### src/rtl/mips_ctl_defs.sv
// Shared control encodings for the multicycle MIPS datapath: opcodes, functs,
// FSM state codes and the mux/ALU select codes consumed by ALUControl and the datapath muxes.
package mips_ctl_defs;

  localparam logic [5:0] OP_RTYPE = 6'h00;
  localparam logic [5:0] OP_J     = 6'h02;
  localparam logic [5:0] OP_JAL   = 6'h03;
  localparam logic [5:0] OP_BEQ   = 6'h04;
  localparam logic [5:0] OP_BNE   = 6'h05;
  localparam logic [5:0] OP_ADDI  = 6'h08;
  localparam logic [5:0] OP_XORI  = 6'h0E;
  localparam logic [5:0] OP_LW    = 6'h23;
  localparam logic [5:0] OP_SW    = 6'h2B;

  localparam logic [5:0] FN_JR  = 6'h08;
  localparam logic [5:0] FN_ADD = 6'h20;
  localparam logic [5:0] FN_SUB = 6'h22;
  localparam logic [5:0] FN_SLT = 6'h2A;

  typedef enum logic [3:0] {
    S_IDLE     = 4'd0,
    S_FETCH    = 4'd1,
    S_DECODE   = 4'd2,
    S_MEM_ADDR = 4'd3,
    S_MEM_RD   = 4'd4,
    S_MEM_WB   = 4'd5,
    S_MEM_WR   = 4'd6,
    S_R_EXEC   = 4'd7,
    S_R_WB     = 4'd8,
    S_I_EXEC   = 4'd9,
    S_I_WB     = 4'd10,
    S_BRANCH   = 4'd11,
    S_JUMP     = 4'd12,
    S_JAL      = 4'd13,
    S_JR       = 4'd14,
    S_HALT     = 4'd15
  } state_e;

  typedef enum logic [1:0] {ALU_ADD = 2'b00, ALU_SUB = 2'b01, ALU_FUNCT = 2'b10, ALU_XOR = 2'b11} alu_op_e;
  typedef enum logic [1:0] {SRCB_B = 2'b00, SRCB_FOUR = 2'b01, SRCB_IMM = 2'b10, SRCB_IMM_SH2 = 2'b11} alu_src_b_e;
  typedef enum logic [1:0] {PCSRC_ALU = 2'b00, PCSRC_ALUOUT = 2'b01, PCSRC_JUMP = 2'b10, PCSRC_A = 2'b11} pc_source_e;
  typedef enum logic [1:0] {RDST_RT = 2'b00, RDST_RD = 2'b01, RDST_RA = 2'b10} reg_dst_e;
  typedef enum logic [1:0] {M2R_ALUOUT = 2'b00, M2R_MDR = 2'b01, M2R_PC = 2'b10} mem_to_reg_e;

  // State following DECODE; S_HALT marks an unsupported opcode/funct.
  function automatic state_e decode_next(input logic [5:0] opcode, input logic [5:0] funct);
    state_e nxt;
    nxt = S_HALT;
    case (opcode)
      OP_LW, OP_SW:     nxt = S_MEM_ADDR;
      OP_ADDI, OP_XORI: nxt = S_I_EXEC;
      OP_BEQ, OP_BNE:   nxt = S_BRANCH;
      OP_J:             nxt = S_JUMP;
      OP_JAL:           nxt = S_JAL;
      OP_RTYPE: begin
        case (funct)
          FN_ADD, FN_SUB, FN_SLT: nxt = S_R_EXEC;
          FN_JR:                  nxt = S_JR;
          default:                nxt = S_HALT;
        endcase
      end
      default:          nxt = S_HALT;
    endcase
    return nxt;
  endfunction

endpackage

### src/rtl/multicycle_control_perf_counters.sv
// Free-running cycle counter and retired-instruction counter.
// Latency: counts update on the edge where retire/halt are sampled.
// Backpressure: none; cycle counting freezes while halt is high.
module perf_counters #(
  parameter int CNT_WIDTH = 32
) (
  input  logic                 clk,
  input  logic                 reset,
  input  logic                 retire,
  input  logic                 halt,
  output logic [CNT_WIDTH-1:0] cycle_count,
  output logic [CNT_WIDTH-1:0] instr_count
);

  localparam logic [CNT_WIDTH-1:0] CNT_ONE = CNT_WIDTH'(1);

  always_ff @(posedge clk or posedge reset) begin
    if (reset) begin
      cycle_count <= '0;
      instr_count <= '0;
    end else begin
      if (!halt)  cycle_count <= cycle_count + CNT_ONE;
      if (retire) instr_count <= instr_count + CNT_ONE;
    end
  end

endmodule

### src/rtl/multicycle_control.sv
// Moore FSM sequencing a shared-ALU multicycle MIPS datapath (FETCH has Mealy IR/PC load).
// Latency: LW 5, SW/R/I 4, branches/jumps 3 cycles at mem_ready=1.
// Backpressure: FETCH, MEM_RD and MEM_WR stall with outputs held until mem_ready.
module multicycle_control
  import mips_ctl_defs::*;
#(
  parameter int CNT_WIDTH       = 32,
  parameter bit HALT_ON_ILLEGAL = 1'b1
) (
  input  logic                 clk,
  input  logic                 reset,
  input  logic [5:0]           opcode,
  input  logic [5:0]           funct,
  input  logic                 zero,
  input  logic                 mem_ready,
  output logic                 pc_write,
  output logic                 pc_write_cond,
  output logic                 branch_ne,
  output logic                 iord,
  output logic                 mem_read,
  output logic                 mem_write,
  output logic                 ir_write,
  output logic [1:0]           mem_to_reg,
  output logic [1:0]           reg_dst,
  output logic                 reg_write,
  output logic                 alu_src_a,
  output logic [1:0]           alu_src_b,
  output logic [1:0]           alu_op,
  output logic                 ext_zero,
  output logic [1:0]           pc_source,
  output logic                 illegal,
  output logic [3:0]           state,
  output logic [CNT_WIDTH-1:0] cycle_count,
  output logic [CNT_WIDTH-1:0] instr_count
);

  state_e state_q, state_d, decode_tgt;
  logic   decode_illegal, retire, halt;

  // zero is consumed by the datapath's PC enable (pc_write | pc_write_cond & (zero ^ branch_ne)).
  logic unused_zero;
  assign unused_zero = zero;

  assign decode_tgt     = decode_next(opcode, funct);
  assign decode_illegal = (state_q == S_DECODE) && (decode_tgt == S_HALT);
  assign state          = state_q;

  always_ff @(posedge clk or posedge reset) begin
    if (reset) state_q <= S_IDLE;
    else       state_q <= state_d;
  end

  always_comb begin
    state_d = state_q;
    case (state_q)
      S_IDLE:     state_d = S_FETCH;
      S_FETCH:    if (mem_ready) state_d = S_DECODE;
      S_DECODE: begin
        if (decode_tgt != S_HALT)  state_d = decode_tgt;
        else if (HALT_ON_ILLEGAL)  state_d = S_HALT;
        else                       state_d = S_FETCH;
      end
      S_MEM_ADDR: state_d = (opcode == OP_SW) ? S_MEM_WR : S_MEM_RD;
      S_MEM_RD:   if (mem_ready) state_d = S_MEM_WB;
      S_MEM_WR:   if (mem_ready) state_d = S_FETCH;
      S_R_EXEC:   state_d = S_R_WB;
      S_I_EXEC:   state_d = S_I_WB;
      S_MEM_WB, S_R_WB, S_I_WB, S_BRANCH, S_JUMP, S_JAL, S_JR:
                  state_d = S_FETCH;
      S_HALT:     state_d = S_HALT;
      default:    state_d = S_IDLE;
    endcase
  end

  always_comb begin
    pc_write      = 1'b0;
    pc_write_cond = 1'b0;
    branch_ne     = 1'b0;
    iord          = 1'b0;
    mem_read      = 1'b0;
    mem_write     = 1'b0;
    ir_write      = 1'b0;
    mem_to_reg    = M2R_ALUOUT;
    reg_dst       = RDST_RT;
    reg_write     = 1'b0;
    alu_src_a     = 1'b0;
    alu_src_b     = SRCB_B;
    alu_op        = ALU_ADD;
    ext_zero      = 1'b0;
    pc_source     = PCSRC_ALU;
    illegal       = decode_illegal;
    case (state_q)
      S_FETCH: begin
        mem_read  = 1'b1;
        alu_src_b = SRCB_FOUR;
        ir_write  = mem_ready;
        pc_write  = mem_ready;
      end
      S_DECODE:   alu_src_b = SRCB_IMM_SH2;
      S_MEM_ADDR: begin
        alu_src_a = 1'b1;
        alu_src_b = SRCB_IMM;
      end
      S_MEM_RD: begin
        mem_read = 1'b1;
        iord     = 1'b1;
      end
      S_MEM_WB: begin
        reg_write  = 1'b1;
        mem_to_reg = M2R_MDR;
      end
      S_MEM_WR: begin
        mem_write = 1'b1;
        iord      = 1'b1;
      end
      S_R_EXEC: begin
        alu_src_a = 1'b1;
        alu_op    = ALU_FUNCT;
      end
      S_R_WB: begin
        reg_write = 1'b1;
        reg_dst   = RDST_RD;
      end
      S_I_EXEC: begin
        alu_src_a = 1'b1;
        alu_src_b = SRCB_IMM;
        alu_op    = (opcode == OP_XORI) ? ALU_XOR : ALU_ADD;
        ext_zero  = (opcode == OP_XORI);
      end
      S_I_WB: begin
        reg_write = 1'b1;
        alu_op    = (opcode == OP_XORI) ? ALU_XOR : ALU_ADD;
        ext_zero  = (opcode == OP_XORI);
      end
      S_BRANCH: begin
        alu_src_a     = 1'b1;
        alu_op        = ALU_SUB;
        pc_write_cond = 1'b1;
        pc_source     = PCSRC_ALUOUT;
        branch_ne     = (opcode == OP_BNE);
      end
      S_JUMP: begin
        pc_write  = 1'b1;
        pc_source = PCSRC_JUMP;
      end
      S_JAL: begin
        pc_write   = 1'b1;
        pc_source  = PCSRC_JUMP;
        reg_write  = 1'b1;
        reg_dst    = RDST_RA;
        mem_to_reg = M2R_PC;
      end
      S_JR: begin
        pc_write  = 1'b1;
        pc_source = PCSRC_A;
      end
      S_HALT:   illegal = 1'b1;
      default: ;
    endcase
  end

  // Any entry into FETCH other than from IDLE or a FETCH stall completes an instruction.
  assign retire = (state_d == S_FETCH) && (state_q != S_FETCH) && (state_q != S_IDLE);
  assign halt   = (state_q == S_HALT);

  perf_counters #(.CNT_WIDTH(CNT_WIDTH)) u_perf_counters (
    .clk         (clk),
    .reset       (reset),
    .retire      (retire),
    .halt        (halt),
    .cycle_count (cycle_count),
    .instr_count (instr_count)
  );

endmodule

### config.mk
export PLATFORM = asap7
export DESIGN_NAME = multicycle_control
export DESIGN_NICKNAME = d
export VERILOG_FILES = /design/src/rtl/mips_ctl_defs.sv /design/src/rtl/multicycle_control_perf_counters.sv /design/src/rtl/multicycle_control.sv
export SDC_FILE = /design/constraint.sdc
export NUM_CORES = 1
export LEC_CHECK = 0
export ABC_AREA = 1
export BUFFER_PORTS_ARGS = -buffer_cell BUFx3_ASAP7_75t_R
export CORE_MARGIN = 0.75
export CORE_UTILIZATION = 40
export CORNER = WC
export DETAILED_ROUTE_END_ITERATION = 8
export PLACE_DENSITY = 0.74
export SYNTH_ARGS = -nofsm -noshare
export SYNTH_HDL_FRONTEND = slang
export SYNTH_SLANG_ARGS = --single-unit
### constraint.sdc
# times in ps, capacitances in fF
create_clock -name clk -period 530 [get_ports clk]
set_input_delay 26.5 -clock clk [delete_from_list [all_inputs] [get_ports clk]]
set_output_delay 26.5 -clock clk [all_outputs]
set_load 1 [all_outputs]
======== Yosys cells after proc, flatten, opt, wreduce, memory -nomap -nowiden ========
Cells that the tools add are included.
operators by class
  $add $sub $neg .......................... 2
  equal/unequal tests ..................... 31
  multiplexer cells ....................... 25
  reductions and logical operators ........ 19
operator list
  kind                   count
  $add 32x1->32 const B  2
  $eq 4x4->1 const B     9
  $pmux 4 s9             1
  $eq 6x6->1 const B     5
  $pmux 4 s6             1
  $eq 6x4->1 const B     3
  $pmux 2 s3             3
  $eq 4x3->1 const B     4
  $mux 4                 4
  $reduce_or 2->1        8
  $eq 6x2->1 const B     2
  $eq 6x3->1 const B     2
  $mux 1                 10
  $eq 4x1->1 const B     2
  $eq 4x2->1 const B     2
  $pmux 2 s2             2
  $pmux 4 s2             1
  $reduce_or 4->1        2
  $reduce_or 8->1        1
  $logic_not 6->1        1
  $reduce_or 3->1        2
  $logic_not 4->1        1
  $mux 2                 2
  $ne 4x1->1 const B     1
  4 further kinds        6
word-level totals
  flip-flop bits (word level) ............. 68
  bits of input ports ..................... 16
  output and inout port bits .............. 89
  word-level logic and storage cells ...... 80

======== Depth between registers and ports, before layout ========
Gate-level depths: netlist of run 1.
  word-level depth ........................ 10
  mapped depth ............................ 13
  mapped depth without buffers ............ 11

======== By module ========
From an unflattened synthesis of run 1, not the netlist that was laid out.
second synthesis, totals
  cells, all modules ...................... 584
  area, all modules ....................... 74.504 um2
modules (own cells, without submodules)
  module              times used  cells each  area each (um2)  seq. area each (um2)
  perf_counters       1           466         61.892           24.261
  multicycle_control  1           118         12.612           1.516

======== Worst setup path before layout of run 1 ========
Ideal clock, no wire load.
  path kind ............................... register to register
  from .................................... register state_q[0] (netlist: state[0])
  to ...................................... register u_perf_counters.instr_count[7]
  setup time .............................. 34.4 ps
  arrival ................................. 468.9 ps
  required time ........................... 495.6 ps
  setup slack ............................. 26.7 ps
  cell stages (with the launch flop) ...... 12
  buffers on the path ..................... 1
  period minus slack after synthesis ...... 503.3 ps
  path through ............................ DFFASRHQNx1 INVx3 NAND2x2 NAND2x1 NAND2x1 NAND2x1 OAI21x1 INVx3 BUFx6f NAND2x2 NOR2x2 XOR2x2
between the ends
  word-level cells in the longest chain between the ends .. 6
  elaborated cells between the ends (all ways) .. 26
  classes of those cells .................. eq/ne (17); mux (4); reduce/logical (5)
RTL lines
  item                                RTL line                                RTL
  start: declaration                  multicycle_control.sv:37                state_e state_q, state_d, decode_tgt;
  start signal: assignment            multicycle_control.sv:50                else state_q <= state_d;
  $eq 4x3->1 (tied with other cells)  multicycle_control.sv:55                case (state_q)
  $reduce_or 8->1 (no line)           n/a
  $pmux 4 s9                          multicycle_control.sv:55
  $eq 4x1->1                          multicycle_control.sv:163               assign retire = (state_d == S_FETCH) && (state_q != S_FETCH) && (state_q != S_IDLE);
  $logic_and 1x1->1                   multicycle_control.sv:163
  $logic_and 1x1->1 (*)               multicycle_control.sv:163
  end signal: assignment              multicycle_control_perf_counters.sv:23  if (retire) instr_count <= instr_count + CNT_ONE;
  end: declaration                    multicycle_control_perf_counters.sv:12  output logic [CNT_WIDTH-1:0] instr_count
Every way passes the cells marked *; elsewhere a longest branch is shown, timed or not.
A chain may end at the register's enable or synchronous reset.

======== Worst setup path in the final report of run 1 ========
  from .................................... register state_q[0] (netlist: state[0])
  to ...................................... register u_perf_counters.instr_count[4]
Same word-level chain as after synthesis.

==> impl_metrics.json, run 1 <==
{
  "drive_gt1_share_pct": 32.6,
  "finalHoldViolations": 0,
  "worst_path_largest_cell_delay_ps": 126,
  "synthCells": 497,
  "routed_via_density": 5.99,
  "setup-tns-final_ps": 0,
  "nNetsFinal": 701,
  "drt-total-wl_um": 1260,
  "overflow": 0,
  "ys_types": 29,
  "rows": 47,
  "synth_top_cell_area_share_pct": 39.5,
  "post-route-drc-count": 0,
  "cts_tree": "done",
  "core_area_sq_um": 162,
  "skew_ps": 6.54,
  "grt_pass1_wl_um": 2080,
  "initial_core_util_pct": 40.4,
  "crit_top_cell": "NAND2x1",
  "slew_viol_final": 0,
  "path_clk_slew_ps": 34,
  "start_kind": "register",
  "fin_crit_ps": 512,
  "worst_setup_path_end_kind": "register",
  "grt_max_degree": 52,
  "pin_count": 105,
  "top_layer_used": "M5",
  "wire_per_inst_um": 1.61,
  "area_delta_synth_final_pct": 25.9,
  "leakage_nw": 992,
  "ctsRootBufferMaster": "BUFx4",
  "worst_ep_arrival_time_ps": 573,
  "path_cells": "BUFx6f, NOR2x1, NAND2x1, NAND2x1, NAND2x1, OAI21x1, BUFx2, BUFx2, AND2x2, AO21x1",
  "die_x_um": 14.3,
  "cp_max_fo": 10,
  "cts_made_buffers": 9,
  "setup_viol": 0,
  "m2_length_um": 475,
  "rsz0062_at_grt": "no",
  "routabilityCongestion": 0.559,
  "ctsHtreeMaxLevel": 3,
  "min_path_type": "in -> async",
  "ant_nets": 0,
  "required_ps": 592,
  "yosys_warnings": 1,
  "cts_sinks": 68,
  "io_buffers": 103,
  "clk_path_buf_depth": 2,
  "synth_area_leaders": "DFFASRHQNx1 (39%), XOR2x2 (11%), NOR2x1 (8.4%)",
  "synth.avg_cell_area_sq_um": 0.131,
  "yosysTopAreaCell": "DFFASRHQNx1",
  "fillCellCount": 843,
  "ys_seq_elements": 68,
  "syn-cell-area_sq_um": 65.3,
  "dieArea_sq_um": 204,
  "critical_path_class": "reg -> reg",
  "m4_length_um": 107,
  "total_power_mw": 0.415,
  "cap_violations": 0,
  "p_per_area_nw_per_um2": 5050,
  "fin_crit_sh_pct": 96.5,
  "outcome": "completed",
  "fmax_ghz": 1.95,
  "seq_area_frac_synth_pct": 39.5,
  "dr_wl_m3_um": 631,
  "antenna_cells": 0,
  "die_h_um": 14.3,
  "max_slew_margin_pct": 17.1,
  "ir_drop_mv": 2.08,
  "dr.pass1.iters": 3,
  "vias": 4697,
  "track_usage_pct": 7.81,
  "clk_latency_ps": 92,
  "slowest_stage": "DFFASRHQNx1",
  "dpl.hpwl_um": 1000,
  "first_global_vias": 4525,
  "drtIter0Drc": 100,
  "worst_pin_slew_ps": 265
}
==> report_power, final <==
group	switching (mW)	internal [mW]
logic	0.113	0.0942
registers	0.0136	0.109
clock network	0.0427	0.0421
==> critical path, delay by kind of cell (launching register included) <==
family          cells  cell delay [ps]
flops               1              126
buf+inv             3              160
simple gates        5              137
compound gates      2               57
==> per-stage QoR <==
stage | setup slack (ps) | hold WS, ps | util (%) | instances | cell area (sq um)
final | 18.4 | 6.37 | 50.8 | 784 | 82.2
after global routing | 0.211 | 9.55 | 50.8 | 784 | 82.2
after CTS | 4.59 | 9.40 | 50.8 | 783 | 82.1
after detailed placement | 11.8 | 84.8 | 49.5 | 764 | 80.1
after global placement | 19.9 | 84.1 | 49.5 | 764 | 80.1
after floorplan | 26.7 | 54.2 | - | 564 | 68.3
==> layout by cell type (no fill, tap or decap), drive strengths merged <==
cell type and n:
OR3 4, XOR2 44, AO221 2, OAI21 8, AOI211 1, INV 110, BUF 128, OA211 1
OA21 4, AOI21 17, NOR3 6, TIEHI 68, AND2 29, AOI22 1, OR4 1, AO21 18
NAND3 15, AND4 6, DFFASRHQN 68, NOR2 67, AND3 43, NAND2 49
==> path summary, 6_finish.rpt <==
path / endpoint / cells after the start / startpoint / slack [ps]
max in group asynchronous: u_perf_counters.instr_count[29] / 4 / reset / 374
worst max register to register: u_perf_counters.instr_count[4] / 10 / state[0] / 18
worst max-delay path: u_perf_counters.instr_count[4] / 10 / state[0] / 18
worst min-delay path: u_perf_counters.instr_count[28] / 3 / reset / 6
worst min register to register: u_perf_counters.cycle_count[15] / 1 / u_perf_counters.cycle_count[15] / 84
min in group clk: state[0] / 4 / mem_ready / 15
==> sequential cells by signal, summed over array words and instances (netlist names) <==
register / flops
u_perf_counters.cycle_count: 32
u_perf_counters.instr_count: 32
state: 4
==> kinds of logic (layout without fill, tap and decap cells) <==
group | after synthesis | in the layout | synth area share, %
simple gates | 220 | 220 | 32.9
buf+inv | 112 | 238 | 8.19
flops | 68 | 68 | 39.5
compound gates | 52 | 52 | 8.61
xor+xnor | 44 | 44 | 10.8
other cells | 1 | 68 | 0.0669
==> layout make-up <==
class                   count  area, sq um  area share, %
repair buffers            115         9.97           12.1
clock inverters             3        0.233          0.284
tie cells                  68         2.97           3.62
multi-input cells         316         34.2           41.5
flip-flops and latches     68         25.8           31.3
inverters                 107         4.86           5.90
well taps                  94         2.74           3.33
clock buffers              13         1.52           1.84
==> metal layers <==
layer | GRT usage (%) | vias up
M1 | - | 1829
M6 | 0 | 0
M2 | 16.3 | 2567
M5 | 2.83 | 0
M7 | 0 | -
M4 | 3.13 | 62
M3 | 15.9 | 239
==> synth_stat cells <==
master	n
INVx1	101
DFFASRHQNx1	68
NOR2x1	63
NAND2x1	45
XOR2x2	44
AND3x1	43
AND2x2	29
AO21x1	18
AOI21x1	17
NAND3x1	15
OAI21x1	8
AND4x1	6
NOR3x1	5
INVx3	4
NAND2x2	4
NOR2x2	4
OA21x2	4
OR3x1	4
AO221x1	2
BUFx2	2
BUFx6f	2
INVx2	2
AOI211x1	1
AOI22x1	1
BUFx3	1
NOR3x2	1
OA211x2	1
OR4x1	1
TIEHIx1	1
==> timing repair <==
item                       4_1_cts  5_1_grt
hold endpoints to repair        52        0
hold buffers                     3        0
gates resized for setup          0        0
setup endpoints to repair        0        7
setup buffers                    0        1
Note: power is estimated with default switching activity, not from simulation.
==> inputs of run 2 (changes only) <==
--- a/config.mk
+++ b/config.mk
@@ -11,6 +11,7 @@
 export CORE_UTILIZATION = 40
 export CORNER = WC
 export DETAILED_ROUTE_END_ITERATION = 8
+export MAX_ROUTING_LAYER = M5
 export PLACE_DENSITY = 0.74
 export SYNTH_ARGS = -nofsm -noshare
 export SYNTH_HDL_FRONTEND = slang
==> run 2 against run 1 <==
Against the previous run:
- register-to-register slack got worse by 6 ps
- combinational power about the same
- global-route usage increased by 2.5 points
- highest routed layer unchanged
==> impl_metrics.json, run 2 (synthesis gave the netlist of run 1 again) <==
{
  "dieArea_sq_um": 204,
  "pin_count": 105,
  "min_from": "mem_ready",
  "ctsHtreeMaxLevel": 3,
  "drtIter0Drc": 93,
  "drive_gt1_share_pct": 32.5,
  "ctsRootBufferMaster": "BUFx4",
  "grtUsagem2_pct": 16.8,
  "core_area_sq_um": 162,
  "antenna_cells": 0,
  "wire_per_inst_um": 1.63,
  "r2r-start": "state[0]",
  "reg2regPathDepth": 10,
  "dp_slack_ps": 12.2,
  "slew_viol_final": 0,
  "cts_made_buffers": 9,
  "setup_ws_ps": 12.7,
  "worst_pin_slew_ps": 245,
  "io_buffers": 103,
  "final_util_pct": 50.9,
  "m4_length_um": 101,
  "overflow": 0,
  "leakage_nw": 993,
  "nNetsFinal": 700,
  "r2r_slack_ps": 13,
  "cap_violations": 0,
  "grt-busiest-layer": "M2",
  "layout_commonest_cell": "BUFx3",
  "p_per_area_nw_per_um2": 5100,
  "fin_crit_ps": 517,
  "hold-path-endpoint": "state[0]",
  "dr_wl_m3_um": 643,
  "grt_pass1_wl_um": 2120,
  "worst_ep_arrival_time_ps": 581,
  "skew_ps": 7.01,
  "critPathLaunch": "state[0]",
  "post-route-drc-count": 0,
  "cts_setup_buffers": 0,
  "track_usage_pct": 10.4,
  "fmax_ghz": 1.93,
  "routabilityCongestion": 0.615,
  "outcome": "completed",
  "clk_latency_ps": 92,
  "start_kind": "register",
  "max_slew_margin_pct": 23.4,
  "worst_setup_path_end_kind": "register",
  "hold_depth": 4,
  "cp_max_fo": 9,
  "path_clk_slew_ps": 35,
  "dr.pass1.iters": 4,
  "cts_tree": "done",
  "die_h_um": 14.3,
  "ant_nets": 0,
  "initial_core_util_pct": 40.4,
  "area_delta_synth_final_pct": 25.9,
  "rsz0062_at_grt": "yes",
  "m2_length_um": 483,
  "setup_viol": 0,
  "die_x_um": 14.3,
  "ir_drop_mv": 1.93,
  "use_m4_pct": 2.86,
  "critical_path_class": "reg -> reg",
  "routed_via_density": 5.96,
  "setup-tns-final_ps": 0,
  "timing.rr.end": "u_perf_counters.instr_count[31]",
  "required_ps": 593,
  "cts_sinks": 68,
  "grt_max_degree": 52,
  "total_power_mw": 0.419,
  "finalHoldViolations": 0,
  "drt-total-wl_um": 1270,
  "dpl.hpwl_um": 1010,
  "first_global_vias": 4547,
  "fin_crit_sh_pct": 97.6,
  "min_path_type": "in -> reg",
  "rows": 47,
  "final_cell_mix": "BUFx3 (105), INVx1 (100), DFFASRHQNx1 (68), TIEHIx1 (68), NOR2x1 (63)",
  "grt_util_m3_pct": 16.1,
  "clk_path_buf_depth": 2,
  "vias": 4664
}
run 2: cell count changes in the layout (fill, tap and decap cells not counted), sizes merged:
cell / before / now
INV: 110 / 109
run 2: how the worst max path moves through the flow:
| stage | cells past startpoint | endpoint |
|---|---|---|
| finish | 10 | u_perf_counters.instr_count[31] |
| global route | 10 | u_perf_counters.instr_count[10] |
| CTS | 10 | u_perf_counters.instr_count[22] |
| detailed placement | 10 | u_perf_counters.instr_count[22] |
| global placement | 10 | u_perf_counters.instr_count[22] |
| floorplan | 11 | u_perf_counters.instr_count[7] |
run 2: where the power goes:
part | internal [mW] | switching, mW | total, mW
logic | 0.0931 | 0.111 | 0.205
clock network | 0.0478 | 0.0428 | 0.0906
registers | 0.109 | 0.0143 | 0.123
run 2: layout make-up:
class / count / area (sq um)
Clock buffer: 14 / 1.72
Clock inverter: 2 / 0.175
Fill cell: 849 / 79.5
Inverter: 107 / 4.86
Multi-Input combinational cell: 316 / 34.2
Sequential cell: 68 / 25.8
Tap cell: 94 / 2.74
Tie cell: 68 / 2.97
Timing Repair Buffer: 114 / 9.84
run 2: timing repair:
action,in CTS,in global routing
endpoints found under the setup margin,0,6
resized for setup,0,1
hold buffers,3,0
endpoints found under the hold margin,52,0
run 2: layer usage:
layer | vias up | part of all wire [%]
M7 | - | 0
M6 | 0 | 0
M5 | 0 | 3.5
M4 | 58 | 7.9
M3 | 241 | 51
M2 | 2538 | 38
M1 | 1827 | -
run 2: metrics by stage:
step | std cells | area [sq um] | hold slack, ps
after floorplan | 564 | 68.3 | 54.2
after global placement | 764 | 80.1 | 84.1
after detailed placement | 764 | 80.1 | 84.7
after CTS | 783 | 82.2 | 10.6
after global routing | 783 | 82.2 | 9.70
final | 783 | 82.2 | 15.5
run 2: worst max-delay path, cell delays in order (launching register included):
cell	delay, ps
DFFASRHQNx1	138
INVx3	38
NAND2x2	31
NAND2x1	34
NAND2x1	19
NAND2x1	26
OAI21x1	28
BUFx2	48
NOR3x2	45
NAND2x1	25
XOR2x2	52
==> inputs of run 3 (changes only) <==
--- a/config.mk
+++ b/config.mk
@@ -13,6 +13,7 @@
 export DETAILED_ROUTE_END_ITERATION = 8
 export MAX_ROUTING_LAYER = M5
 export PLACE_DENSITY = 0.74
+export REMOVE_ABC_BUFFERS = 1
 export SYNTH_ARGS = -nofsm -noshare
 export SYNTH_HDL_FRONTEND = slang
 export SYNTH_SLANG_ARGS = --single-unit
==> run 3 against run 2 <==
Against the previous run:
- count of clock-buffer cells in the layout unchanged
- worst hold slack worse by 2.3 ps
- critical endpoint is now u_perf_counters.instr_count[21]
- register-to-register slack improved by 6 ps
- critical path depth did not move
- sequential share of layout area fell by 0.19 points
- final cell count rose by 0.26%
- core utilization grew 0.32 points
- total power increased by 2.9%
- highest routed layer unchanged
- non-clock buffer count increased by 4
- largest cell class unchanged
- worst setup slack better by 6.0 ps
==> impl_metrics.json, run 3 (synthesis gave the netlist of run 1 again) <==
{
  "outcome": "completed",
  "cap_violations": 0,
  "required_ps": 592,
  "fin_crit_ps": 511,
  "setup-tns-final_ps": 0,
  "fillCellCount": 818,
  "finalHoldViolations": 0,
  "p_per_area_nw_per_um2": 5220,
  "dp_slack_ps": -21.4,
  "core_area_sq_um": 162,
  "area_delta_synth_final_pct": 26.7,
  "rows": 47,
  "ctsHtreeMaxLevel": 3,
  "start_kind": "register",
  "dr.pass1.iters": 4,
  "ctsRootBufferMaster": "BUFx4",
  "slew_viol_final": 0,
  "layout_commonest_cell": "BUFx3",
  "die_h_um": 14.3,
  "grt_pass1_wl_um": 2090,
  "clk_latency_ps": 92,
  "die_x_um": 14.3,
  "vias": 4704,
  "p_int_mw": 0.262,
  "min_path_type": "in -> reg",
  "post-route-drc-count": 0,
  "cts_sinks": 68,
  "initial_core_util_pct": 40.4,
  "wire_per_inst_um": 1.59,
  "skew_ps": 6.50,
  "netSwitchingFraction_pct": 39.0,
  "critical_path_class": "reg -> reg",
  "cts_made_buffers": 9,
  "power.switching_mw": 0.168,
  "overflow": 0,
  "final_cell_mix": "BUFx3 (108), INVx1 (100), DFFASRHQNx1 (68), TIEHIx1 (68), NOR2x1 (63)",
  "drt-total-wl_um": 1250,
  "first_global_vias": 4632,
  "path_clk_slew_ps": 30,
  "routabilityCongestion": 0.646,
  "regArea_sq_um": 25.8,
  "io_buffers": 103,
  "pin_count": 105,
  "cp_max_fo": 7,
  "max_slew_margin_pct": 23.2,
  "dpl.hpwl_um": 1000,
  "p_comb_share_pct": 51.4,
  "hold_ws_ps": 13.1,
  "clk_path_buf_depth": 2,
  "place_area_sq_um": 80.0,
  "ant_nets": 0,
  "nNetsFinal": 704,
  "fin_area_sq_um": 82.8,
  "multi_input_area_sq_um": 34.2,
  "worst_setup_path_end_kind": "register",
  "setup_viol": 0,
  "cts_tree": "done",
  "antenna_cells": 0,
  "ir_drop_mv": 1.50,
  "seq_power_share_pct": 28.2,
  "worst_pin_slew_ps": 246,
  "dieArea_sq_um": 204,
  "leakage_nw": 1000,
  "routed_via_density": 5.99,
  "track_usage_pct": 10.1,
  "rsz0062_at_grt": "yes",
  "grt_max_degree": 55,
  "drtIter0Drc": 125,
  "setup_ws_ps": 18.7,
  "drive_gt1_share_pct": 32.9,
  "fmax_ghz": 1.96,
  "fin_crit_sh_pct": 96.5,
  "pwr-share-clk_pct": 20.3,
  "worst_ep_arrival_time_ps": 573
}
## run 3: cell count changes in the layout (fill, tap and decap cells not counted)
cell / before / now
INVx3: 6 / 4
BUFx6f: 0 / 3
BUFx3: 105 / 108
BUFx10: 1 / 3
INVx5: 1 / 0
INVx4: 0 / 1
NAND2x1: 45 / 44
NAND2x2: 4 / 5
BUFx2: 10 / 8
BUFx8: 3 / 1
## run 3: per-layer routing
layer / vias to the layer above / global-route usage, % / routed length (um)
M1: 1833 / - / -
M2: 2583 / 15.4 / 446
M3: 223 / 16.7 / 645
M4: 65 / 3.13 / 101
M5: 0 / 2.63 / 52
M6: 0 / - / 0
M7: - / - / 0
## run 3: cell type report
type | count | area share [%]
tie | 68 | 3.59
tap | 94 | 3.31
sequential | 68 | 31.1
clock buffer | 14 | 2.15
inverter | 107 | 5.88
timing repair buffer | 118 | 12.6
multi-input combinational | 316 | 41.3
## run 3: worst paths after layout
check,slack (ps),end,cells past startpoint,from
max,19,u_perf_counters.instr_count[21],10,state[3]
min,13,state[0],4,mem_ready
max reg2reg,19,u_perf_counters.instr_count[21],10,state[3]
min reg2reg,85,u_perf_counters.cycle_count[29],1,u_perf_counters.cycle_count[29]
max in group asynchronous,362,u_perf_counters.instr_count[0],4,reset
min in group asynchronous,17,u_perf_counters.cycle_count[13],3,reset
## run 3: repair_timing
action                                 in CTS  in global routing
setup buffers                               4                  2
resized for setup                           0                  2
gates cloned                                0                  0
endpoints found under the hold margin      55                  0
hold buffers                                3                  0
setup endpoints to repair                   5                  3
## run 3: worst max-delay path: stages (launching register included)
cell and delay, ps:
DFFASRHQNx1 133, NAND2x1 53, NOR2x1 36, NOR2x1 24, NAND2x1 20, OAI21x1 51, INVx4 34, BUFx6f 39
NAND2x2 21, NOR2x1 20, XOR2x2 50
## run 3: metrics by stage
stage	utilization, %	power [mW]	instances
global placement	49.5	0.327	762
detailed placement	49.5	0.330	762
floorplan	-	0.267	559
global route	51.2	0.449	785
CTS	50.9	0.423	783
finish	51.2	0.432	785
## run 3: power groups by stage
stage	combinational, mW	sequential [mW]	clock [mW]
floorplan	0.140	0.127	0
global placement	0.200	0.128	0
detailed placement	0.202	0.128	0
CTS	0.212	0.122	0.0892
global route	0.233	0.123	0.0936
finish	0.222	0.122	0.0877
